## config.mk

```make
export PLATFORM = asap7
export DESIGN_NAME = stopwatch_seq
export DESIGN_NICKNAME = d
export VERILOG_FILES = /design/src/rtl/stopwatch_seq.sv
export SDC_FILE = /design/constraint.sdc
export NUM_CORES = 1
export LEC_CHECK = 0
export ABC_AREA = 1
export BUFFER_PORTS_ARGS = -buffer_cell BUFx2_ASAP7_75t_R
export CAP_MARGIN = 30
export CORE_UTILIZATION = 48
export CORNER = BC
export DETAILED_ROUTE_END_ITERATION = 6
export PLACE_DENSITY = 0.78
export SLEW_MARGIN = 5
export SYNTH_ARGS = -nofsm -noshare
export SYNTH_HDL_FRONTEND = slang
export SYNTH_SLANG_ARGS = --single-unit
```

## constraint.sdc

```tcl
# times in ps, capacitances in fF
create_clock -name clk -period 240 [get_ports clk]
set_clock_uncertainty 10 [all_clocks]
set_input_delay 36 -clock clk [delete_from_list [all_inputs] [get_ports clk]]
set_output_delay 36 -clock clk [all_outputs]
set_load 3 [all_outputs]
```

## src/rtl/stopwatch_seq.sv

```systemverilog
// Run-control sequencer for a 4-digit BCD stopwatch (d3 d2 . d1 d0).
// Debounces the start/stop button, owns the count-step prescaler, and runs
// the IDLE/RUN/PAUSE/DONE control that loads, steps and stops the count.
module stopwatch_seq #(
  parameter int unsigned TICK_DIV  = 1000000,
  parameter int unsigned DB_CYCLES = 500000
) (
  input  logic        clk,
  input  logic        reset,
  input  logic        b,
  input  logic [3:0]  LSB,
  input  logic [3:0]  MSB,
  input  logic [1:0]  mode,
  output logic [15:0] count,
  output logic        running,
  output logic        done
);

  localparam int unsigned PW = (TICK_DIV > 2) ? $clog2(TICK_DIV) : 1;
  localparam int unsigned DW = (DB_CYCLES > 1) ? $clog2(DB_CYCLES) : 1;
  localparam logic [PW-1:0] PRE_LAST = PW'(TICK_DIV - 1);
  localparam logic [DW-1:0] DB_LAST  = DW'(DB_CYCLES - 1);

  localparam logic [1:0] S_IDLE  = 2'd0;
  localparam logic [1:0] S_RUN   = 2'd1;
  localparam logic [1:0] S_PAUSE = 2'd2;
  localparam logic [1:0] S_DONE  = 2'd3;

  logic [1:0]    sync;
  logic          db_level;
  logic [DW-1:0] db_cnt;
  logic          press;

  logic [1:0]    state, state_n;
  logic [15:0]   count_n;
  logic [PW-1:0] presc, presc_n;
  logic          dir_down, dir_down_n;

  logic          tick_c;
  logic [15:0]   reload_c;
  logic [15:0]   limit_c;
  logic [15:0]   step_c;

  // Saturate a preset digit to a legal BCD value.
  function automatic logic [3:0] clamp9(input logic [3:0] d);
    return (d > 4'd9) ? 4'd9 : d;
  endfunction

  // One BCD step up or down with decimal carry/borrow through all digits.
  function automatic logic [15:0] bcd_step(input logic [15:0] v, input logic up);
    logic [15:0] r;
    logic        c;
    r = v;
    c = 1'b1;
    for (int i = 0; i < 4; i++) begin
      if (c) begin
        if (up) begin
          if (r[4*i +: 4] == 4'd9) r[4*i +: 4] = 4'd0;
          else begin
            r[4*i +: 4] = r[4*i +: 4] + 4'd1;
            c = 1'b0;
          end
        end else begin
          if (r[4*i +: 4] == 4'd0) r[4*i +: 4] = 4'd9;
          else begin
            r[4*i +: 4] = r[4*i +: 4] - 4'd1;
            c = 1'b0;
          end
        end
      end
    end
    return r;
  endfunction

  // Button synchronizer, debouncer and rising-level press pulse.
  always_ff @(posedge clk or negedge reset) begin
    if (!reset) begin
      sync     <= 2'b00;
      db_level <= 1'b0;
      db_cnt   <= '0;
      press    <= 1'b0;
    end else begin
      sync  <= {sync[0], b};
      press <= 1'b0;
      if (sync[1] == db_level) begin
        db_cnt <= '0;
      end else if (db_cnt == DB_LAST) begin
        db_level <= sync[1];
        db_cnt   <= '0;
        press    <= sync[1];
      end else begin
        db_cnt <= db_cnt + DW'(1);
      end
    end
  end

  // Start value and terminal value for the selected direction.
  always_comb begin
    reload_c = {clamp9(MSB), clamp9(LSB), 8'h00};
    case (mode)
      2'b00:   reload_c = 16'h0000;
      2'b10:   reload_c = 16'h9999;
      default: reload_c = {clamp9(MSB), clamp9(LSB), 8'h00};
    endcase
    limit_c = dir_down ? 16'h0000 : 16'h9999;
    step_c  = bcd_step(count, !dir_down);
    tick_c  = (state == S_RUN) && (presc == PRE_LAST);
  end

  // Next-state, count and prescaler logic.
  always_comb begin
    state_n    = state;
    count_n    = count;
    presc_n    = presc;
    dir_down_n = dir_down;
    case (state)
      S_IDLE: begin
        count_n    = reload_c;
        dir_down_n = mode[1];
        presc_n    = '0;
        if (press) state_n = S_RUN;
      end
      S_RUN: begin
        presc_n = tick_c ? '0 : presc + PW'(1);
        if (press) state_n = S_PAUSE;
        if (tick_c) begin
          // A run started at its limit stops on the first tick without wrapping.
          if (count == limit_c) begin
            state_n = S_DONE;
          end else begin
            count_n = step_c;
            if (step_c == limit_c) state_n = S_DONE;
          end
        end
      end
      S_PAUSE: begin
        if (press) state_n = S_RUN;
      end
      default: begin
        presc_n = '0;
        if (press) state_n = S_IDLE;
      end
    endcase
  end

  // State, datapath and registered status decodes.
  always_ff @(posedge clk or negedge reset) begin
    if (!reset) begin
      state    <= S_IDLE;
      count    <= 16'h0000;
      presc    <= '0;
      dir_down <= 1'b0;
      running  <= 1'b0;
      done     <= 1'b0;
    end else begin
      state    <= state_n;
      count    <= count_n;
      presc    <= presc_n;
      dir_down <= dir_down_n;
      running  <= (state_n == S_RUN);
      done     <= (state_n == S_DONE);
    end
  end

endmodule

```

==> results of run 1 <==
-- power by group --
group / total, mW / internal, mW / switching, mW
registers: 0.251 / 0.243 / 0.00785
logic: 0.227 / 0.0977 / 0.129
clock network: 0.301 / 0.155 / 0.146
total: 0.778 / 0.496 / 0.283
-- through the flow --
step	util, %	setup slack [ps]	instance area [um2]
floorplan	-	-23.1	73.0
global placement	58.9	-16.8	83.9
detailed placement	58.9	-21.7	83.9
CTS	62.1	-18.5	88.5
global route	63.5	-28.9	90.4
finish	63.5	-23.2	90.4
-- cell usage in the layout, fill, tap and decap left out, types with 9 or more instances in the layout --
cell type / instances
NAND2x1: 58
NAND2x2: 21
AND4x1: 11
TIEHIx1: 64
BUFx6f: 13
INVx1: 83
BUFx3: 110
AO32x1: 14
DFFASRHQNx1: 64
NOR2x1: 52
AND3x1: 17
XOR2x2: 11
AOI21x1: 20
AND2x2: 12
AO21x1: 41
BUFx4: 9
BUFx2: 36
OAI21x1: 35
NOR2x2: 17
-- per-layer routing --
layer	track usage, %	part of all wire [%]	vias to the layer above
M1	-	-	2130
M2	20.2	35	2924
M3	19.6	54	270
M4	2.63	9.8	21
M5	1.75	1.5	0
M6	0	0	0
M7	0	0	-
-- registers in the layout, indices dropped and copies added, names as in the netlist --
register and count:
presc 20, db_cnt 19, count 16, state 2, sync 2, db_level 1, dir_down 1, done 1
press 1, running 1
-- what timing repair did --
action	in CTS	in global routing
setup buffers	19	11
gates cloned	1	0
endpoints found under the setup margin	29	34
hold buffers	4	1
resized for setup	16	19
pin swaps	28	31
hold endpoints to repair	24	2
-- cell families (layout without fill, tap and decap cells) --
family                    after synthesis  in the layout
and+or+nand+nor                       219            219
AOI/OAI and AO/OA                     131            131
buffers and inverters                 118            271
DFF                                    64             64
xor gates and xnor gates               14             14
other                                   1             64
-- worst min-delay path, delay by kind of cell --
kind	cells	cell delay, ps
compound gates	1	12
buf+inv	1	13
simple gates	1	12
-- worst min-delay path by stage --
stage / from / endpoint / slack, ps / cells past startpoint
after detailed placement: sync[0]$_DFF_PN0_ / sync[1]$_DFF_PN0_ / 22 / 1
after CTS: reset / presc[15]$_DFFE_PN0N_ / 0.4 / 2
final: mode[1] / dir_down$_DFFE_PN0P_ / 5 / 3
after global placement: sync[0]$_DFF_PN0_ / sync[1]$_DFF_PN0_ / 21 / 1
after floorplan: reset / count[0]$_DFFE_PN0P_ / 9 / 0
after global routing: mode[1] / dir_down$_DFFE_PN0P_ / 4 / 3
-- area by class of cell --
| type | instances | share of cell area [%] |
|---|---|---|
| sequential | 64 | 26.8 |
| clock buffer | 13 | 1.68 |
| inverter | 94 | 5.05 |
| multi-input combinational | 364 | 44.1 |
| tap | 88 | 2.84 |
| timing repair buffer | 162 | 16.2 |
| clock inverter | 2 | 0.177 |
| tie | 64 | 3.10 |
==> metrics.txt, run 1 <==
crit path max fanout 8; Buffers on Ports 30; Seq cells post-synth 64; critical path arrival roughly 290 ps; adder-cell share of the synthesized area 0%; largest family of logic cells by synthesized area simple AND/OR/NAND/NOR gates; largest net degree at the start of global routing 33; post-synth top area share 34.8%; CP required between 200 and 300 ps; dpl hpwl 1090 um; M3 Wirelength around 760 um; Mean Syn Cell Area around 0.13 um2; total CTS buffers 9; Chip Width 14.0 um; total chip power between 0.7 and 0.8 mW; vias per cell about 6.3; CP max stage delay around 47 ps; PwrDens 8610 mW/mm2; Seq. cell area approximately 24 um2; fin crit period about 260 ps; count leader, synth INVx1; Starting Density between 40% and 50%; Crit Path Class flop to flop; Ys Warns 1; final hold vios 0; NumNets Final slightly below 800; failing checks setup timing; Critical Path Sink Type flop; filler cell count 716; global-route wire length before repair approximately 2300 um; Sink Count 64; WL M2 roughly 500 um; First-pass DRT Iterations 4; Area Growth Syn to Fin 29.8%; die footprint between 150 and 200 um2; Total Routed Length about 1400 um; critical path endpoint count[9]$_DFFE_PN0P_; Worst-Margin Slew roughly 88 ps; # diodes 0; Core ar. 142 um2; Simple-Gate Fraction of Synth Area 30.8%; antenna-violating nets left 0; fmax 3800 MHz; Primary FF master, synth DFFASRHQNx1; Final period util 110%; Stages on worst setup path 11; Post-synth top cells 84 x INVx1, 67 x NAND2x1, 64 x DFFASRHQNx1, 60 x NOR2x1, 41 x AO21x1; Worst Setup SP dir_down$_DFFE_PN0P_; Vias 5345; largest area contributor in the netlist DFFASRHQNx1; Worst Path Buf+Inv 4; MaxCap Viol Count 0; Worst Reg2Reg Path Length in Cells 11; post-synth cell types 39; final setup fails 25; # rows between 40 and 50; outcome complete, but fails checks; GPL Wtd Cong ~0.58; hold_ws about 4.7 ps; CTS clk-pin slew, worst paths 16 ps; Syn Std Cell Area about 70 um2; Crit path max-delay family simple AND/OR/NAND/NOR gates; multi-input logic area around 40 um2; Critical R2R Launch dir_down$_DFFE_PN0P_; Pleak about 54 nW; RSZ-0062 raised after global routing yes; CTS H-tree lvls 3; Startpoint Class flop; fraction of layout cells with a size suffix above 1 between 30% and 40%; register area share after synthesis 34.8%; Root Driver BUFx4; asr flop ratio synth 100%; vias in the first global route between 5000 and 6000; 1st-iter DRT viols between 90 and 100; Max VDD drop approximately 3.5 mV; Cells after DPL 801; compound-gate portion of the synthesized area between 20% and 30%; Hold/Removal Path Class primary input to flop; Remaining DRCs 0; non-filler cells, final around 850; worst path cell trace BUFx6f, BUFx12f, OR5x1, NAND2x1, NAND3x1, INVx1, AO21x1, NOR2x2, BUFx6f, NOR2x1, AO21x1; Clock Latency Late Sink 47 ps; Slew HR between 70% and 80%; M4 wire length ~140 um; R2R Setup Slk -23 ps; Worst Slack Setup Final -23.2 ps; number of buffers on the longest clock path 2; DR WL/cell 1.67 um; slowest CP cell DFFASRHQNx1; Slew Limit Fails 0; Worst R2R End count[9]$_DFFE_PN0P_; Post-Route Setup TNS -341 ps; post-synthesis xor/xnor area fraction between 3 and 4%; Cells after Synth approximately 550; TritonCTS clock tree done; main area contributors after synthesis DFFASRHQNx1 35%, NAND2x1 8.4%, NOR2x1 7.5%, OAI21x1 5.9%, INVx1 5.3%; die height about 14 um; GR Overflow Total 0; I/O Pins 31; gr usage total a little under a tenth
No activity file was read; power rests on OpenSTA's default activity.
==> run 2, diff against run 1 <==
--- a/config.mk
+++ b/config.mk
@@ -11,7 +11,7 @@
 export CORE_UTILIZATION = 48
 export CORNER = BC
 export DETAILED_ROUTE_END_ITERATION = 6
-export PLACE_DENSITY = 0.78
+export PLACE_DENSITY = 0.72
 export SLEW_MARGIN = 5
 export SYNTH_ARGS = -nofsm -noshare
 export SYNTH_HDL_FRONTEND = slang
==> metrics.txt, run 2 (synthesis results as in run 1) <==
CTS H-tree lvls 3 (unchanged); Vias 5437 (was 5345); leading cell types in the layout, fill and taps excluded 104 x BUFx3, 83 x INVx1, 64 x DFFASRHQNx1, 64 x TIEHIx1, 60 x NAND2x1 (was 110 x BUFx3, 83 x INVx1, 64 x DFFASRHQNx1, 64 x TIEHIx1, 58 x NAND2x1); GPL Wtd Cong 0.576 (was 0.584); Pint 0.532 mW (was 0.496 mW); clock share of power 41.0% (was 38.6%); Largest register FFs 20 (unchanged); largest net degree at the start of global routing 53 (was 33); final hold vios 0 (unchanged); Root Driver BUFx4 (unchanged); Starting Density 48.9% (unchanged); CP max stage delay 56 ps (was 47 ps); Worst-Margin Slew 87.2 ps (was 88.3 ps); Hold/Removal Path Class primary input to asynchronous set/reset pin (was primary input to flop); First-pass DRT Iterations 2 (was 4); Buffers on Ports 30 (unchanged); Total Routed Length 1390 um (was 1420 um); 1st-iter DRT viols 81 (was 93); MaxCap Viol Count 0 (unchanged); outcome complete, but fails checks (unchanged); RSZ-0062 raised after global routing yes (unchanged); Comb pwr share 28.1% (was 29.1%); Placed Area 84.5 um2 (was 83.9 um2); P_sw 0.279 mW (was 0.283 mW); sequential power share 31.0% (was 32.2%); dpl hpwl 1090 um (about the same); number of buffers on the longest clock path 2 (unchanged); Max VDD drop 2.43 mV (was 3.49 mV); NumNets Final 763 (was 772); Crit path max-delay family simple AND/OR/NAND/NOR gates (unchanged); worst path cell trace NAND2x1, OAI21x1, INVx2, NOR2x2, NAND2x2, BUFx3, OAI21x1, NAND2x1, NOR2x1, AOI21x1, NOR2x1, AOI21x1, OAI21x1, NOR2x2 (was BUFx6f, BUFx12f, OR5x1, NAND2x1, NAND3x1, INVx1, AO21x1, NOR2x2, BUFx6f, NOR2x1, AO21x1); TritonCTS clock tree done (unchanged); vias in the first global route 5111 (was 5133); DR WL/cell 1.65 um (was 1.67 um); PwrDens 9090 mW/mm2 (was 8610 mW/mm2); CTS clk-pin slew, worst paths 16 ps (about the same); fin crit period 262 ps (was 263 ps); Pleak 52.0 nW (was 53.8 nW); die footprint 197 um2 (unchanged); Worst path most repeated cell OAI21x1; Worst Path Buf+Inv 2 (was 4); Net Sw Frac 34.4% (was 36.3%); commonest non-fill, non-tap cell in the layout BUFx3 (unchanged); Sink Count 64 (unchanged); fmax 3820 MHz (was 3800 MHz); Final period util 109% (was 110%); final setup fails 24 (was 25); CP required 263 ps (was 262 ps); total CTS buffers 9 (unchanged); slowest CP cell DFFASRHQNx1 (unchanged); Worst Slack Setup Final -21.5 ps (was -23.2 ps); design area 89.2 um2 (was 90.4 um2); Startpoint Class flop (unchanged); antenna-violating nets left 0 (unchanged); Top reg by flops presc (unchanged); Critical Path Sink Type flop (unchanged); failing checks setup timing (unchanged); die height 14.0 um (unchanged); crit path max fanout 4 (was 8); Chip Width 14.0 um (unchanged); Crit Path Class flop to flop (unchanged); Core ar. 142 um2 (unchanged); Clock Latency Late Sink 47 ps (about the same); global-route wire length before repair 2320 um (was 2340 um); fraction of layout cells with a size suffix above 1 34.4% (was 35.6%); Remaining DRCs 0 (unchanged); critical path arrival 284 ps (was 285 ps); Area Growth Syn to Fin 28.1% (was 29.8%); gr usage total 9.03% (was 9.13%); # diodes 0 (unchanged); Largest regs presc: 20 flops, db_cnt: 19 flops, count: 16 flops (unchanged); Slew HR 72.7% (was 72.4%); total chip power 0.811 mW (was 0.778 mW); # rows 44 (unchanged); I/O Pins 31 (unchanged); Slew Limit Fails 0 (unchanged); vias per cell 6.46 (was 6.28); GR Overflow Total 0 (unchanged)
==> run 2: cell types whose count changed in the layout (fill, tap and decap cells not counted), moves of 2 or more <==
cell	change
BUFx12	+2
BUFx3	-6
BUFx4f	-3
INVx3	-2
NAND2x1	+2
NAND2x2	-2
NOR2x1	+2
NOR2x2	-2
==> run 2: worst paths after layout <==
path	start	to	slack, ps	cells past startpoint
worst min register to register	sync[0]$_DFF_PN0_	sync[1]$_DFF_PN0_	22	1
worst min-delay path	reset	db_cnt[2]$_DFF_PN0_	4	3
min in group clk	mode[1]	dir_down$_DFFE_PN0P_	7	3
worst max register to register	count[4]$_DFFE_PN0P_	running$_DFF_PN0_	-22	14
worst max-delay path	count[4]$_DFFE_PN0P_	running$_DFF_PN0_	-22	14
max in group asynchronous	reset	state[1]$_DFF_PN0_	186	3
==> run 2: what timing repair did <==
| item | CTS | global route |
|---|---|---|
| hold buffers | 4 | 1 |
| resized for setup | 13 | 14 |
| cloned | 1 | 0 |
| pin swaps | 25 | 21 |
| endpoints found under the setup margin | 29 | 29 |
| endpoints found under the hold margin | 13 | 1 |
| setup buffers | 10 | 3 |
==> run 2: through the flow <==
step | setup WS [ps] | instances | hold slack, ps | util, % | setup TNS, ps
detailed placement | -20.8 | 808 | 21.5 | 59.3 | -215
floorplan | -23.1 | 610 | 9.10 | - | -477
CTS | -18.8 | 838 | 0.00346 | 61.9 | -223
global route | -28.0 | 842 | 4.06 | 62.7 | -412
global placement | -16.9 | 808 | 21.1 | 59.3 | -167
finish | -21.5 | 842 | 3.77 | 62.7 | -221
==> run 2: final cells by class <==
| cell class | count | area [um2] |
|---|---|---|
| clock buffers | 14 | 1.81 |
| clock inverters | 1 | 0.0875 |
| fillers | 759 | 53.2 |
| inverters | 94 | 4.55 |
| multi-input cells | 364 | 39.5 |
| flip-flops and latches | 64 | 24.3 |
| well taps | 88 | 2.57 |
| tie cells | 64 | 2.80 |
| repair buffers | 153 | 13.7 |
==> run 2: layer usage <==
metal	share of wire, %	wire length, um	global-route usage [%]	up-vias
M7	0	0	0	-
M6	0	0	0	0
M5	2.2	31	2.53	0
M4	8.9	124	1.60	28
M3	53	733	19.3	273
M2	36	499	20.4	3025
M1	-	-	-	2111
==> run 2: worst register-to-register path, delay by kind of cell (launching register included) <==
kind                   cells  stage delay, ps
AOI/OAI and AO/OA          5              63
buffers and inverters      2              30
DFF                        1              56
and+or+nand+nor            7              88
==> run 2: power groups by stage <==
| stage | logic (mW) | clock network [mW] | registers (mW) |
|---|---|---|---|
| after floorplan | 0.157 | 0 | 0.253 |
| after global placement | 0.217 | 0 | 0.257 |
| after detailed placement | 0.218 | 0 | 0.258 |
| after CTS | 0.226 | 0.334 | 0.251 |
| after global routing | 0.238 | 0.347 | 0.252 |
| final | 0.228 | 0.332 | 0.251 |
